### src/rtl/ctl_pkg.sv
// Shared types and default character constants for the UART command queue.
// The opcode is a single bit so each queue entry costs one flop.
package ctl_pkg;

    typedef enum logic {
        OP_INCR = 1'b0,
        OP_DECR = 1'b1
    } op_t;

    localparam logic [7:0] DEF_INCR_CHAR = 8'h31;  // '1'
    localparam logic [7:0] DEF_DECR_CHAR = 8'h32;  // '2'
    localparam logic [7:0] DEF_CLR_CHAR  = 8'h63;  // 'c'
    localparam logic [7:0] DEF_HERE_CHAR = 8'h68;  // 'h'
    localparam logic [7:0] DEF_NAK_CHAR  = 8'h21;  // '!'

endpackage

### src/rtl/ctl_cmd_queue_if.sv
// Bundle of the UART byte paths and the control-consumer handshake.
// The slave modport is the queue block; the master modport is its environment.
interface ctl_cmd_queue_if #(
    parameter int DATA_W = 8,
    parameter int DEPTH  = 4
);
    logic [DATA_W-1:0]          rx_data;
    logic                       rx_valid;
    logic                       rx_ready;
    logic [DATA_W-1:0]          tx_data;
    logic                       tx_valid;
    logic                       tx_ready;
    logic                       ctl_valid;
    logic                       ctl_ready;
    logic                       ctl_incr;
    logic                       ctl_decr;
    logic [$clog2(DEPTH+1)-1:0] q_level;

    modport slave (
        input  rx_data, rx_valid, tx_ready, ctl_ready,
        output rx_ready, tx_data, tx_valid, ctl_valid, ctl_incr, ctl_decr, q_level
    );

    modport master (
        output rx_data, rx_valid, tx_ready, ctl_ready,
        input  rx_ready, tx_data, tx_valid, ctl_valid, ctl_incr, ctl_decr, q_level
    );
endinterface

### src/rtl/ctl_cmd_fifo.sv
// DEPTH x 1-bit opcode FIFO with push/pop/flush and an occupancy count.
// Flush dominates any same-cycle push or pop.
module ctl_cmd_fifo
    import ctl_pkg::*;
#(
    parameter int DEPTH = 4
) (
    input  logic                       clk,
    input  logic                       rst_n,
    input  logic                       push,
    input  op_t                        push_op,
    input  logic                       pop,
    input  logic                       flush,
    output op_t                        head_op,
    output logic [$clog2(DEPTH+1)-1:0] level
);
    localparam int PTR_W = $clog2(DEPTH);
    localparam int LVL_W = $clog2(DEPTH+1);

    op_t              mem [DEPTH];
    logic [PTR_W-1:0] wr_ptr;
    logic [PTR_W-1:0] rd_ptr;
    logic             do_push;
    logic             do_pop;

    // Guard against overflow/underflow even if the caller misbehaves.
    assign do_push = push && (level != LVL_W'(DEPTH));
    assign do_pop  = pop && (level != '0);
    assign head_op = mem[rd_ptr];

    // NOTE: sequential state is updated with non-blocking assignments so every
    // register samples the pre-edge values regardless of statement order.
    always_ff @(posedge clk or negedge rst_n) begin
        if (!rst_n) begin
            wr_ptr <= '0;
            rd_ptr <= '0;
            level  <= '0;
        end else if (flush) begin
            wr_ptr <= '0;
            rd_ptr <= '0;
            level  <= '0;
        end else begin
            if (do_push) wr_ptr <= wr_ptr + PTR_W'(1);
            if (do_pop)  rd_ptr <= rd_ptr + PTR_W'(1);
            case ({do_push, do_pop})
                2'b10:   level <= level + LVL_W'(1);
                2'b01:   level <= level - LVL_W'(1);
                default: level <= level;
            endcase
        end
    end

    // NOTE: storage has no reset; entries are only read once level says they
    // were written, so resetting them would just add reset fan-out.
    always_ff @(posedge clk) begin
        if (do_push && !flush) mem[wr_ptr] <= push_op;
    end
endmodule

### src/rtl/ctl_cmd_queue.sv
// Decodes received UART bytes into queued incr/decr commands and produces
// one reply byte per accepted byte (echo, NAK, clear ack or 'here').
module ctl_cmd_queue
    import ctl_pkg::*;
#(
    parameter int                DATA_W    = 8,
    parameter int                DEPTH     = 4,
    parameter logic [DATA_W-1:0] INCR_CHAR = DATA_W'(DEF_INCR_CHAR),
    parameter logic [DATA_W-1:0] DECR_CHAR = DATA_W'(DEF_DECR_CHAR),
    parameter logic [DATA_W-1:0] CLR_CHAR  = DATA_W'(DEF_CLR_CHAR),
    parameter logic [DATA_W-1:0] HERE_CHAR = DATA_W'(DEF_HERE_CHAR),
    parameter logic [DATA_W-1:0] NAK_CHAR  = DATA_W'(DEF_NAK_CHAR)
) (
    input  logic            clk,
    input  logic            rst_n,
    ctl_cmd_queue_if.slave  bus
);
    localparam int LVL_W = $clog2(DEPTH+1);

    logic              accept;
    logic              is_cmd;
    logic              is_clr;
    logic              full;
    logic              push;
    logic              pop;
    op_t               rx_op;
    op_t               head_op;
    logic [LVL_W-1:0]  level;
    logic [DATA_W-1:0] reply;
    logic [DATA_W-1:0] tx_data_q;
    logic              tx_valid_q;

    // A single reply slot: no new byte is taken while a reply is outstanding.
    assign accept = bus.rx_valid && !tx_valid_q;
    assign is_cmd = (bus.rx_data == INCR_CHAR) || (bus.rx_data == DECR_CHAR);
    assign is_clr = (bus.rx_data == CLR_CHAR);
    assign full   = (level == LVL_W'(DEPTH));
    assign rx_op  = (bus.rx_data == DECR_CHAR) ? OP_DECR : OP_INCR;
    assign push   = accept && is_cmd && !full;
    assign pop    = bus.ctl_valid && bus.ctl_ready;

    // NOTE: reply gets a default before the branches so no latch is inferred.
    always_comb begin
        reply = HERE_CHAR;
        if (is_cmd) begin
            reply = full ? NAK_CHAR : bus.rx_data;
        end else if (is_clr) begin
            reply = CLR_CHAR;
        end
    end

    always_ff @(posedge clk or negedge rst_n) begin
        if (!rst_n) begin
            tx_valid_q <= 1'b0;
            tx_data_q  <= '0;
        end else if (accept) begin
            tx_valid_q <= 1'b1;
            tx_data_q  <= reply;
        end else if (tx_valid_q && bus.tx_ready) begin
            tx_valid_q <= 1'b0;
        end
    end

    ctl_cmd_fifo #(
        .DEPTH (DEPTH)
    ) u_fifo (
        .clk     (clk),
        .rst_n   (rst_n),
        .push    (push),
        .push_op (rx_op),
        .pop     (pop),
        .flush   (accept && is_clr),
        .head_op (head_op),
        .level   (level)
    );

    assign bus.rx_ready  = !tx_valid_q;
    assign bus.tx_valid  = tx_valid_q;
    assign bus.tx_data   = tx_data_q;
    assign bus.q_level   = level;
    assign bus.ctl_valid = (level != '0);
    assign bus.ctl_incr  = bus.ctl_valid && (head_op == OP_INCR);
    assign bus.ctl_decr  = bus.ctl_valid && (head_op == OP_DECR);
endmodule

### src/flat_wrapper.sv
// flat-port wrapper written by rule: the top's interface ports become plain ports
module ctl_cmd_queue_flat import ctl_pkg::*;
#(
    parameter int                DATA_W    = 8,
    parameter int                DEPTH     = 4,
    parameter logic [DATA_W-1:0] INCR_CHAR = DATA_W'(DEF_INCR_CHAR),
    parameter logic [DATA_W-1:0] DECR_CHAR = DATA_W'(DEF_DECR_CHAR),
    parameter logic [DATA_W-1:0] CLR_CHAR  = DATA_W'(DEF_CLR_CHAR),
    parameter logic [DATA_W-1:0] HERE_CHAR = DATA_W'(DEF_HERE_CHAR),
    parameter logic [DATA_W-1:0] NAK_CHAR  = DATA_W'(DEF_NAK_CHAR)
)
  (clk, rst_n, bus_rx_data, bus_rx_valid, bus_tx_ready, bus_ctl_ready, bus_rx_ready, bus_tx_data, bus_tx_valid, bus_ctl_valid, bus_ctl_incr, bus_ctl_decr, bus_q_level);
  ctl_cmd_queue_if #(.DATA_W(DATA_W), .DEPTH(DEPTH)) bus_i ();
  input  logic clk;
  input  logic rst_n;
  input wire logic [$bits(bus_i.rx_data)-1:0] bus_rx_data;
  input wire logic [$bits(bus_i.rx_valid)-1:0] bus_rx_valid;
  input wire logic [$bits(bus_i.tx_ready)-1:0] bus_tx_ready;
  input wire logic [$bits(bus_i.ctl_ready)-1:0] bus_ctl_ready;
  output wire logic [$bits(bus_i.rx_ready)-1:0] bus_rx_ready;
  output wire logic [$bits(bus_i.tx_data)-1:0] bus_tx_data;
  output wire logic [$bits(bus_i.tx_valid)-1:0] bus_tx_valid;
  output wire logic [$bits(bus_i.ctl_valid)-1:0] bus_ctl_valid;
  output wire logic [$bits(bus_i.ctl_incr)-1:0] bus_ctl_incr;
  output wire logic [$bits(bus_i.ctl_decr)-1:0] bus_ctl_decr;
  output wire logic [$bits(bus_i.q_level)-1:0] bus_q_level;
  assign bus_i.rx_data = bus_rx_data;
  assign bus_i.rx_valid = bus_rx_valid;
  assign bus_i.tx_ready = bus_tx_ready;
  assign bus_i.ctl_ready = bus_ctl_ready;
  assign bus_rx_ready = bus_i.rx_ready;
  assign bus_tx_data = bus_i.tx_data;
  assign bus_tx_valid = bus_i.tx_valid;
  assign bus_ctl_valid = bus_i.ctl_valid;
  assign bus_ctl_incr = bus_i.ctl_incr;
  assign bus_ctl_decr = bus_i.ctl_decr;
  assign bus_q_level = bus_i.q_level;
  ctl_cmd_queue #(.DATA_W(DATA_W), .DEPTH(DEPTH), .INCR_CHAR(INCR_CHAR), .DECR_CHAR(DECR_CHAR), .CLR_CHAR(CLR_CHAR), .HERE_CHAR(HERE_CHAR), .NAK_CHAR(NAK_CHAR)) u_core (.clk(clk), .rst_n(rst_n), .bus(bus_i));
endmodule
### config.mk
export PLATFORM = asap7
export DESIGN_NAME = ctl_cmd_queue_flat
export DESIGN_NICKNAME = d
export VERILOG_FILES = /design/src/rtl/ctl_pkg.sv /design/src/rtl/ctl_cmd_queue_if.sv /design/src/rtl/ctl_cmd_fifo.sv /design/src/rtl/ctl_cmd_queue.sv /design/src/flat_wrapper.sv
export SDC_FILE = /design/constraint.sdc
export NUM_CORES = 1
export LEC_CHECK = 0
export ABC_AREA = 1
export BUFFER_PORTS_ARGS = -buffer_cell BUFx2_ASAP7_75t_R
export CAP_MARGIN = 0
export CORE_MARGIN = 0.5
export CORE_UTILIZATION = 40
export CORNER = BC
export DETAILED_ROUTE_END_ITERATION = 10
export REMOVE_ABC_BUFFERS = 1
export SLEW_MARGIN = 20
export SYNTH_ARGS = -nofsm -noshare
export SYNTH_HDL_FRONTEND = slang
export SYNTH_SLANG_ARGS = --single-unit
export TNS_END_PERCENT = 10
### constraint.sdc
# times in ps, capacitances in fF
create_clock -name clk -period 250 [get_ports clk]
set_clock_uncertainty 20 [all_clocks]
set_input_delay 37.5 -clock clk [delete_from_list [all_inputs] [get_ports clk]]
set_output_delay 37.5 -clock clk [all_outputs]
set_load 5 [all_outputs]
==> impl_metrics.yaml, run 1 <==
yosys:
  synth.area.top_cells: "DFFASRHQNx1 (32%), NAND2x1 (7.3%), DFFHQNx1 (7.0%)"
  synth-async-reset-ratio_pct: 77.8
  synth_xor_xnor_area_share_pct: 0.959
  ys.flop_type: "DFFASRHQNx1"
  syn-cell-area_um2: 16.7
  post_synth_fa_ha_maj_area_fraction_pct: 0
  post_synth.cell_area_avg_um2: 0.129
  synth.largest_area_cell: "DFFASRHQNx1"
  synth_comb_area_leader: "simple AND/OR/NAND/NOR gates"
  synthSimpleGateAreaFrac_pct: 34.4
  synth_warnings: 1
  netlist_instances: 130
  synth_seq_area_share_pct: 38.7
  yosysUniqueCellTypes: 31
  synth_seq_cells: 18
  synth.top_cell.area_share_pct: 31.7
  compound_gate_fraction_of_synth_area_pct: 16.4
routing:
  num_vias: 1186
  route.final.wire_length_um: 289
  antenna_nets_post_route: 0
  drc_errors: 0
  routed_via_density: 5.32
  drt_iter0_drc: 32
  routedWlPerCell_um: 1.30
  drt-pass1-iter-count: 3
power:
  p_leak_nw: 11.7
  post_layout_power_w: 0.000444
  vdd_ir_drop_max_uv: 6210
  power_density_nw_per_um2: 20900
floorplanning:
  fp-row-count: 23
  num_io_pins: 29
  initial_utilization_pct: 42.3
  die_y_um: 7.47
  floorplan.die_area_um2: 55.7
  dieWidth_um: 7.47
  core_um2: 39.6
worst_setup_path:
  critical-path-max-stage-delay_ps: 62
  cp_slowest_cell: "DFFASRHQNx1"
  arrival_worst_endpoint_ps: 180
  worstPathRequired_ps: 193
  critical_path.most_common_cell: "AND3x1"
  worstPathMaxFanout: 5
  timing.critical_path.from_type: "flop"
  cp_cell_sequence: "AND3x1, INVx1, AND3x1, BUFx2"
  worst_setup_path_end_kind: "primary output"
  worst_setup_path_class: "flop to primary output"
timing:
  hold_viol_final: 0
  slew-limit-headroom_pct: 85.5
  maxSlewViolCount: 0
  final.min_clock_period_ps: 237
  final.setup.worst_slack_ps: 12.8
  finalCritPeriodShare_pct: 94.9
  timing_worst_slew_pin_value_ps: 46.4
  setup-violations-final: 0
  hold_ws_ps: 7.00
  rsz0062_at_grt: "no"
  fin_tns_setup_ps: 0
  max_freq_ghz: 4.22
clock_tree:
  clk_root_buffer_cell: "BUFx2"
  h-tree-depth: 1
  clock_path_buffers: 2
  tritoncts.num_buffers: 3
  cts_tree: "done"
  clkLatencyLatePin_ps: 33
  numClockSinks: 18
  post-cts-setup-buffer-count: 0
  cts.reportedPaths.clkPinSlew_ps: 24
finish:
  area_growth_pct: 26.7
  post_route_cells_drive_above_1_share_pct: 33.3
  antenna_cells_inserted: 0
  layout.nets: 191
  layout_commonest_cell: "BUFx2"
  final_cell_mix: "BUFx2 (34), INVx1 (24), NAND2x1 (14), DFFASRHQNx1 (14), TIEHIx1 (14)"
placed_design:
  dp_worst_setup_slack_ps: 36.1
  gp_congestion: 0.519
  hpwlAfterDp_um: 247
  io_buffer_count: 26
grt:
  number_of_global_route_vias_before_repair: 1215
  grt_usage_pct: 6.88
  wire_length_of_the_first_global_routing_pass_um: 489
  globalRouteOverflowTotal: 0
  largest_net_degree_at_the_start_of_global_routing: 15
hold_path:
  hp-class: "input port to flop"
status:
  run_status: "completed"
run:
  cap_violations: 0
## what timing repair did
item,CTS,global route
resized for setup,0,0
hold buffers,5,0
hold endpoints to repair,16,0
## layout make-up
cell class                 count  area (µm²)
clock buffer                   4       0.394
fill                         217        18.4
inverter                      28        1.37
multi-input combinational     80        8.65
sequential                    18        6.47
tap                           46        1.34
tie                           16       0.700
timing repair buffer          31        2.26
## cells in the mapped netlist (3+ instances only)
cell type    count
NOR3x1           4
AO21x1          10
AND3x1           9
NOR2x2           3
AOI21x1          4
OAI21x1          5
NOR2x1           7
DFFHQNx1         4
NAND2x2          3
NAND2x1         14
AND2x2           4
INVx1           24
NAND3x1          3
DFFASRHQNx1     14
OA21x2           4
## registers in the layout (all words and copies together), names as in the netlist
signal	cells
u_core.u_fifo.level	3
u_core.u_fifo.mem	4
u_core.bus.tx_valid	1
u_core.u_fifo.rd_ptr	2
u_core.u_fifo.wr_ptr	2
u_core.bus.tx_data	6
## final timing paths
check	cells after the start	from	slack, ps	endpoint
min	3	bus_rx_valid	7	u_core.bus.tx_data[5]
min in group asynchronous	3	rst_n	9	u_core.bus.tx_data[5]
max reg2reg	8	u_core.bus.tx_valid	34	u_core.u_fifo.wr_ptr[1]
max in group asynchronous	3	rst_n	189	u_core.u_fifo.rd_ptr[0]
max	4	u_core.u_fifo.level[2]	13	bus_ctl_incr
min reg2reg	1	u_core.u_fifo.mem[2]	17	u_core.u_fifo.mem[2]
## per-layer routing
| layer | routed length [µm] | up-vias | GRT usage, % |
|---|---|---|---|
| M1 | - | 489 | - |
| M2 | 119 | 632 | 14.6 |
| M3 | 143 | 47 | 14.4 |
| M4 | 14 | 18 | 1.85 |
| M5 | 11 | 0 | 2.64 |
| M6 | 0 | 0 | 0 |
| M7 | 0 | - | 0 |
## worst max-delay path, delay by kind of cell, from the launching register on
family	cells	cell delay, ps
DFF	1	62
and+or+nand+nor	2	49
buffers and inverters	2	35
## cells by family (layout without fill, tap and decap cells)
| group | Yosys count | count (layout) |
|---|---|---|
| other | 2 | 16 |
| AO/OA/AOI/OAI | 26 | 26 |
| buffers and inverters | 30 | 63 |
| AND/OR/NAND/NOR | 53 | 53 |
| XOR/XNOR | 1 | 1 |
| flip-flops | 18 | 18 |
## per-stage QoR
step,instances,cell area [µm²],util (%)
global placement,214,20.4,51.6
floorplan,142,17.2,-
CTS,223,21.2,53.5
global route,223,21.2,53.5
detailed placement,214,20.4,51.6
finish,223,21.2,53.5
## where the power goes
part	total, W	internal [W]	switching [W]	leakage, nW
clock	0.0000688	0.0000342	0.0000346	0.283
combinational	0.000222	0.0000897	0.000132	9.28
sequential	0.000153	0.000127	0.0000262	2.17
(Power assumes the default switching activity.)
==> inputs of run 2 (changes only) <==
Settings changed: CELL_PAD_IN_SITES_DETAIL_PLACEMENT from default to 1, CELL_PAD_IN_SITES_GLOBAL_PLACEMENT from default to 1, MAX_ROUTING_LAYER from default to M5, PLACE_DENSITY_LB_ADDON from default to 0.1.
==> impl_metrics.yaml, run 2 (synthesis gave the netlist of run 1 again) <==
status:
  run_status: "completed"
clock_tree:
  post_cts_resize_count: 0
  clk_root_buffer_cell: "BUFx2"
  numClockSinks: 18
  clock_path_buffers: 2
  cts_tree: "done"
  cts.reportedPaths.clkPinSlew_ps: 24
  tritoncts.num_buffers: 3
  h-tree-depth: 1
  clkLatencyLatePin_ps: 33
placed_design:
  io_buffer_count: 26
  gp_congestion: 0.515
  dpl.cell_count: 214
  hpwlAfterDp_um: 271
finish:
  post_route_cells_drive_above_1_share_pct: 33.3
  layout.nets: 191
  finish.utilization_pct: 53.5
  layout_commonest_cell: "BUFx2"
  area_growth_pct: 26.7
  largest_register_ffs: 6
  final_cells: 223
  antenna_cells_inserted: 0
  final_cell_mix: "BUFx2 (34), INVx1 (24), NAND2x1 (14), DFFASRHQNx1 (14), TIEHIx1 (14)"
worst_setup_path:
  worstSetupEndpoint: "bus_ctl_incr"
  worst_setup_path_class: "flop to primary output"
  reg2reg_from: "u_core.bus.tx_valid"
  startpoint: "u_core.u_fifo.level[2]"
  r2r.worst_path.cells: 8
  arrival_worst_endpoint_ps: 181
  worstPathRequired_ps: 193
  timing.reg2reg.setup_slack_ps: 33
  crit-reg2reg-capture: "u_core.u_fifo.wr_ptr[1]"
  worst_setup_path_end_kind: "primary output"
  worstPathMaxFanout: 5
  timing.critical_path.from_type: "flop"
floorplanning:
  initial_utilization_pct: 42.3
  die_y_um: 7.47
  dieWidth_um: 7.47
  fp-row-count: 23
  floorplan.die_area_um2: 55.7
  num_io_pins: 29
  core_um2: 39.6
run:
  cap_violations: 0
grt:
  globalRouteOverflowTotal: 0
  most_used_routing_layer_in_global_routing: "M2"
  grt_util_m3_pct: 15.7
  largest_net_degree_at_the_start_of_global_routing: 15
  number_of_global_route_vias_before_repair: 1278
  grt.m4_usage_pct: 1.40
  wire_length_of_the_first_global_routing_pass_um: 539
  use_m2_pct: 16.7
  grt_usage_pct: 9.80
timing:
  finalCritPeriodShare_pct: 95.3
  hold_viol_final: 0
  setup-violations-final: 0
  timing_worst_slew_pin_value_ps: 49.8
  maxSlewViolCount: 0
  fin_tns_setup_ps: 0
  max_freq_ghz: 4.20
  final.min_clock_period_ps: 238
  rsz0062_at_grt: "no"
  slew-limit-headroom_pct: 84.4
power:
  p_leak_nw: 11.7
  power_density_nw_per_um2: 21100
  vdd_ir_drop_max_uv: 6560
routing:
  routed_via_density: 5.43
  route.final.wire_length_um: 317
  drc_errors: 0
  drt_iter0_drc: 12
  routedWlPerCell_um: 1.42
  antenna_nets_post_route: 0
  drt-pass1-iter-count: 3
  num_vias: 1211
hold_path:
  hp-class: "input port to flop"
-- run 2: cell type report --
class / instances / area (µm²)
sequential: 18 / 6.47
fill: 319 / 18.4
multi-input combinational: 80 / 8.65
clock buffer: 4 / 0.394
tie: 16 / 0.700
inverter: 28 / 1.37
timing repair buffer: 31 / 2.26
tap: 46 / 1.34
-- run 2: critical path, cell delays in order (launching register included) --
cell and delay (ps):
DFFASRHQNx1 62, AND3x1 30, INVx1 16, AND3x1 19
BUFx2 19
-- run 2: layer usage --
metal / vias to the layer above / routed length [µm]
M1: 489 / -
M2: 667 / 131
M3: 37 / 163
M4: 18 / 9
M5: 0 / 13
M6: 0 / 0
M7: - / 0
-- run 2: stage by stage --
step	setup WS (ps)	instance area, µm²	total power, W	hold slack [ps]
finish	11.9	21.2	0.000446	7.26
global route	5.24	21.2	0.000462	5.96
CTS	10.2	21.2	0.000450	6.62
detailed placement	37.3	20.4	0.000380	16.0
global placement	40.6	20.4	0.000376	16.2
floorplan	28.5	17.2	0.000334	0.597
-- run 2: worst min-delay path by stage --
stage	from	to	slack, ps	cells after the start
5_1_grt	bus_rx_valid	u_core.bus.tx_data[5]	6	3
2_1_floorplan	rst_n	u_core.bus.tx_data[0]	0.6	0
4_1_cts	bus_rx_valid	u_core.bus.tx_data[5]	7	3
6_report	bus_rx_valid	u_core.bus.tx_data[5]	7	3
3_3_place_gp	u_core.u_fifo.mem[2]	u_core.u_fifo.mem[2]	16	1
3_5_place_dp	u_core.u_fifo.mem[2]	u_core.u_fifo.mem[2]	16	1
-- run 2: power breakdown --
part	internal [W]	switching [W]	leakage, nW
combinational	0.0000897	0.000133	9.28
clock	0.0000343	0.0000353	0.283
sequential	0.000127	0.0000271	2.17
-- run 2: repair_timing --
action                                 4_1_cts  5_1_grt
endpoints found under the hold margin       16        0
setup buffers                                0        0
hold buffers                                 5        0
==> inputs of run 3 (changes only) <==
Settings changed: ABC_AREA 1 to 0, CAP_MARGIN 0 to 15.
==> impl_metrics.yaml, run 3 <==
timing:
  timing_worst_slew_pin_value_ps: 53.0
  rsz0062_at_grt: "no"
  maxSlewViolCount: 0
  fin_tns_setup_ps: 0
  finalCritPeriodShare_pct: 94.9
  hold_viol_final: 0
  final.min_clock_period_ps: 237
  max_freq_ghz: 4.22
  setup-violations-final: 0
  slew-limit-headroom_pct: 83.5
  final.setup.worst_slack_ps: 12.8
routing:
  route.final.wire_length_um: 305
  drt_iter0_drc: 23
  routedWlPerCell_um: 1.47
  drc_errors: 0
  num_vias: 1144
  drt-pass1-iter-count: 2
  antenna_nets_post_route: 0
  routed_via_density: 5.53
worst_setup_path:
  worstSetupEndpoint: "bus_ctl_decr"
  critical-path-max-stage-delay_ps: 57
  worst_setup_path_class: "flop to primary output"
  worst-path-buf-inv: 1
  cp_cell_sequence: "NAND2x1, OA211x2, AO21x1, AND2x2, BUFx2"
  arrival_worst_endpoint_ps: 180
  worstPathRequired_ps: 193
  crit-reg2reg-capture: "u_core.u_fifo.wr_ptr[0]"
  path_delay_family: "flip-flops"
  worstPathMaxFanout: 5
  cp.depth: 5
  timing.critical_path.from_type: "flop"
  timing.reg2reg.setup_slack_ps: 30
  cp_slowest_cell: "DFFASRHQNx1"
  worst_setup_path_end_kind: "primary output"
  reg2reg_from: "u_core.u_fifo.level[0]"
  r2r.worst_path.cells: 5
  startpoint: "u_core.u_fifo.rd_ptr[1]"
floorplanning:
  fp-row-count: 23
  initial_utilization_pct: 41.2
  core_um2: 38.9
  num_io_pins: 29
  floorplan.die_area_um2: 53.8
  die_y_um: 7.33
  dieWidth_um: 7.33
yosys:
  syn-cell-area_um2: 16.0
  netlist_instances: 116
  yosysUniqueCellTypes: 33
  synth.most_common_cell: "INVx1"
  synth.largest_area_cell: "DFFASRHQNx1"
  synth-async-reset-ratio_pct: 77.8
  ys.flop_type: "DFFASRHQNx1"
  ys_top_cells_by_count: "INVx1 (20), DFFASRHQNx1 (14), AND3x1 (8)"
  synth.top_cell.area_share_pct: 33.1
  synth_seq_cells: 18
  synth_warnings: 1
  post_synth.cell_area_avg_um2: 0.138
  synth_seq_area_share_pct: 40.4
  synth.area.top_cells: "DFFASRHQNx1 (33%), DFFHQNx1 (7.3%), INVx1 (5.5%)"
power:
  clock_power_share_pct: 16.2
  power_density_nw_per_um2: 21000
  p_leak_nw: 10.8
  vdd_ir_drop_max_uv: 6710
  comb_power_share_pct: 50.1
  p_switching_w: 0.000173
  switching_share_pct: 40.8
  seqPwrFrac_pct: 33.7
  p_int_w: 0.000251
finish:
  fin_area_um2: 20.2
  largest_register_ffs: 6
  layout.nets: 175
  finish.utilization_pct: 52.0
  post_route_cells_drive_above_1_share_pct: 37.9
  area_growth_pct: 26.1
  final_cell_mix: "BUFx2 (33), INVx1 (20), DFFASRHQNx1 (14), TIEHIx1 (14), AND3x1 (8)"
  layout_commonest_cell: "BUFx2"
  antenna_cells_inserted: 0
grt:
  wire_length_of_the_first_global_routing_pass_um: 514
  largest_net_degree_at_the_start_of_global_routing: 15
  grt_usage_pct: 10.3
  number_of_global_route_vias_before_repair: 1180
  globalRouteOverflowTotal: 0
placed_design:
  io_buffer_count: 26
  gp_congestion: 0.535
  dpl-instance-area_um2: 19.5
  hpwlAfterDp_um: 243
  dp_worst_setup_slack_ps: 33.3
clock_tree:
  cts_tree: "done"
  post_cts_resize_count: 0
  clk_root_buffer_cell: "BUFx2"
  h-tree-depth: 1
  clock_path_buffers: 2
  cts.reportedPaths.clkPinSlew_ps: 24
  numClockSinks: 18
  clkLatencyLatePin_ps: 33
  tritoncts.num_buffers: 3
hold_path:
  hp-class: "input port to flop"
run:
  cap_violations: 0
status:
  run_status: "completed"
## run 3: cell types whose count changed after synthesis, moves of 4 or more
cell     change
AND4x2       +6
AO21x1       -4
INVx1        -4
NAND2x1      -9
NOR3x1       -4
OR3x1        +5
## run 3: per-stage QoR
step           power [W]  std cells  hold slack (ps)
3_5_place_dp    0.000358        199             15.3
6_report        0.000424        207             7.30
2_1_floorplan   0.000310        126            0.597
5_1_grt         0.000440        207             6.61
4_1_cts         0.000428        207             7.09
3_3_place_gp    0.000355        199             15.4
## run 3: cell type report
| class | count | area (µm²) |
|---|---|---|
| clock buffer | 4 | 0.394 |
| inverter | 21 | 0.948 |
| multi-input combinational | 71 | 8.09 |
| sequential | 18 | 6.47 |
| timing repair buffer | 31 | 2.27 |
| tie | 16 | 0.700 |
| fill | 289 | 18.7 |
| tap | 46 | 1.34 |
## run 3: how the worst min path moves through the flow
| stage | startpoint | to | slack (ps) | cells past startpoint |
|---|---|---|---|---|
| floorplan | rst_n | u_core.bus.tx_data[0] | 0.6 | 0 |
| global placement | u_core.u_fifo.mem[3] | u_core.u_fifo.mem[3] | 15 | 1 |
| detailed placement | u_core.u_fifo.mem[3] | u_core.u_fifo.mem[3] | 15 | 1 |
| CTS | bus_rx_valid | u_core.bus.tx_data[5] | 7 | 3 |
| global route | bus_rx_valid | u_core.bus.tx_data[5] | 7 | 3 |
| finish | bus_rx_valid | u_core.bus.tx_data[5] | 7 | 3 |
## run 3: power by group through the flow
| stage | combinational (W) | clock (W) | sequential [W] |
|---|---|---|---|
| 6_report | 0.000213 | 0.0000688 | 0.000143 |
| 5_1_grt | 0.000221 | 0.0000735 | 0.000145 |
| 4_1_cts | 0.000214 | 0.0000705 | 0.000143 |
| 3_5_place_dp | 0.000211 | 0 | 0.000147 |
| 3_3_place_gp | 0.000209 | 0 | 0.000146 |
| 2_1_floorplan | 0.000160 | 0 | 0.000149 |
## run 3: worst min-delay path, stage by stage
cell     delay (ps)
BUFx2            12
NAND2x1          17
NAND2x1           8
## run 3: metal layers
| metal | routed length [µm] | vias to the layer above | track usage, % |
|---|---|---|---|
| M7 | 0 | - | - |
| M6 | 0 | 0 | - |
| M5 | 15 | 0 | 2.76 |
| M4 | 12 | 17 | 1.87 |
| M3 | 153 | 39 | 16.0 |
| M2 | 123 | 626 | 17.9 |
| M1 | - | 462 | - |
## run 3: kinds of logic (layout without fill, tap and decap cells)
| group | after synthesis | count (layout) | share of synthesized area [%] |
|---|---|---|---|
| compound gates | 23 | 23 | 17.6 |
| xor+xnor | 4 | 4 | 4.00 |
| buf+inv | 25 | 56 | 8.64 |
| flops | 18 | 18 | 40.4 |
| other cells | 2 | 16 | 0.545 |
| simple gates | 44 | 44 | 28.8 |
## run 3: repair_timing
action | CTS | global route
endpoints found under the hold margin | 15 | 0
hold buffers | 4 | 0
setup buffers | 0 | 0
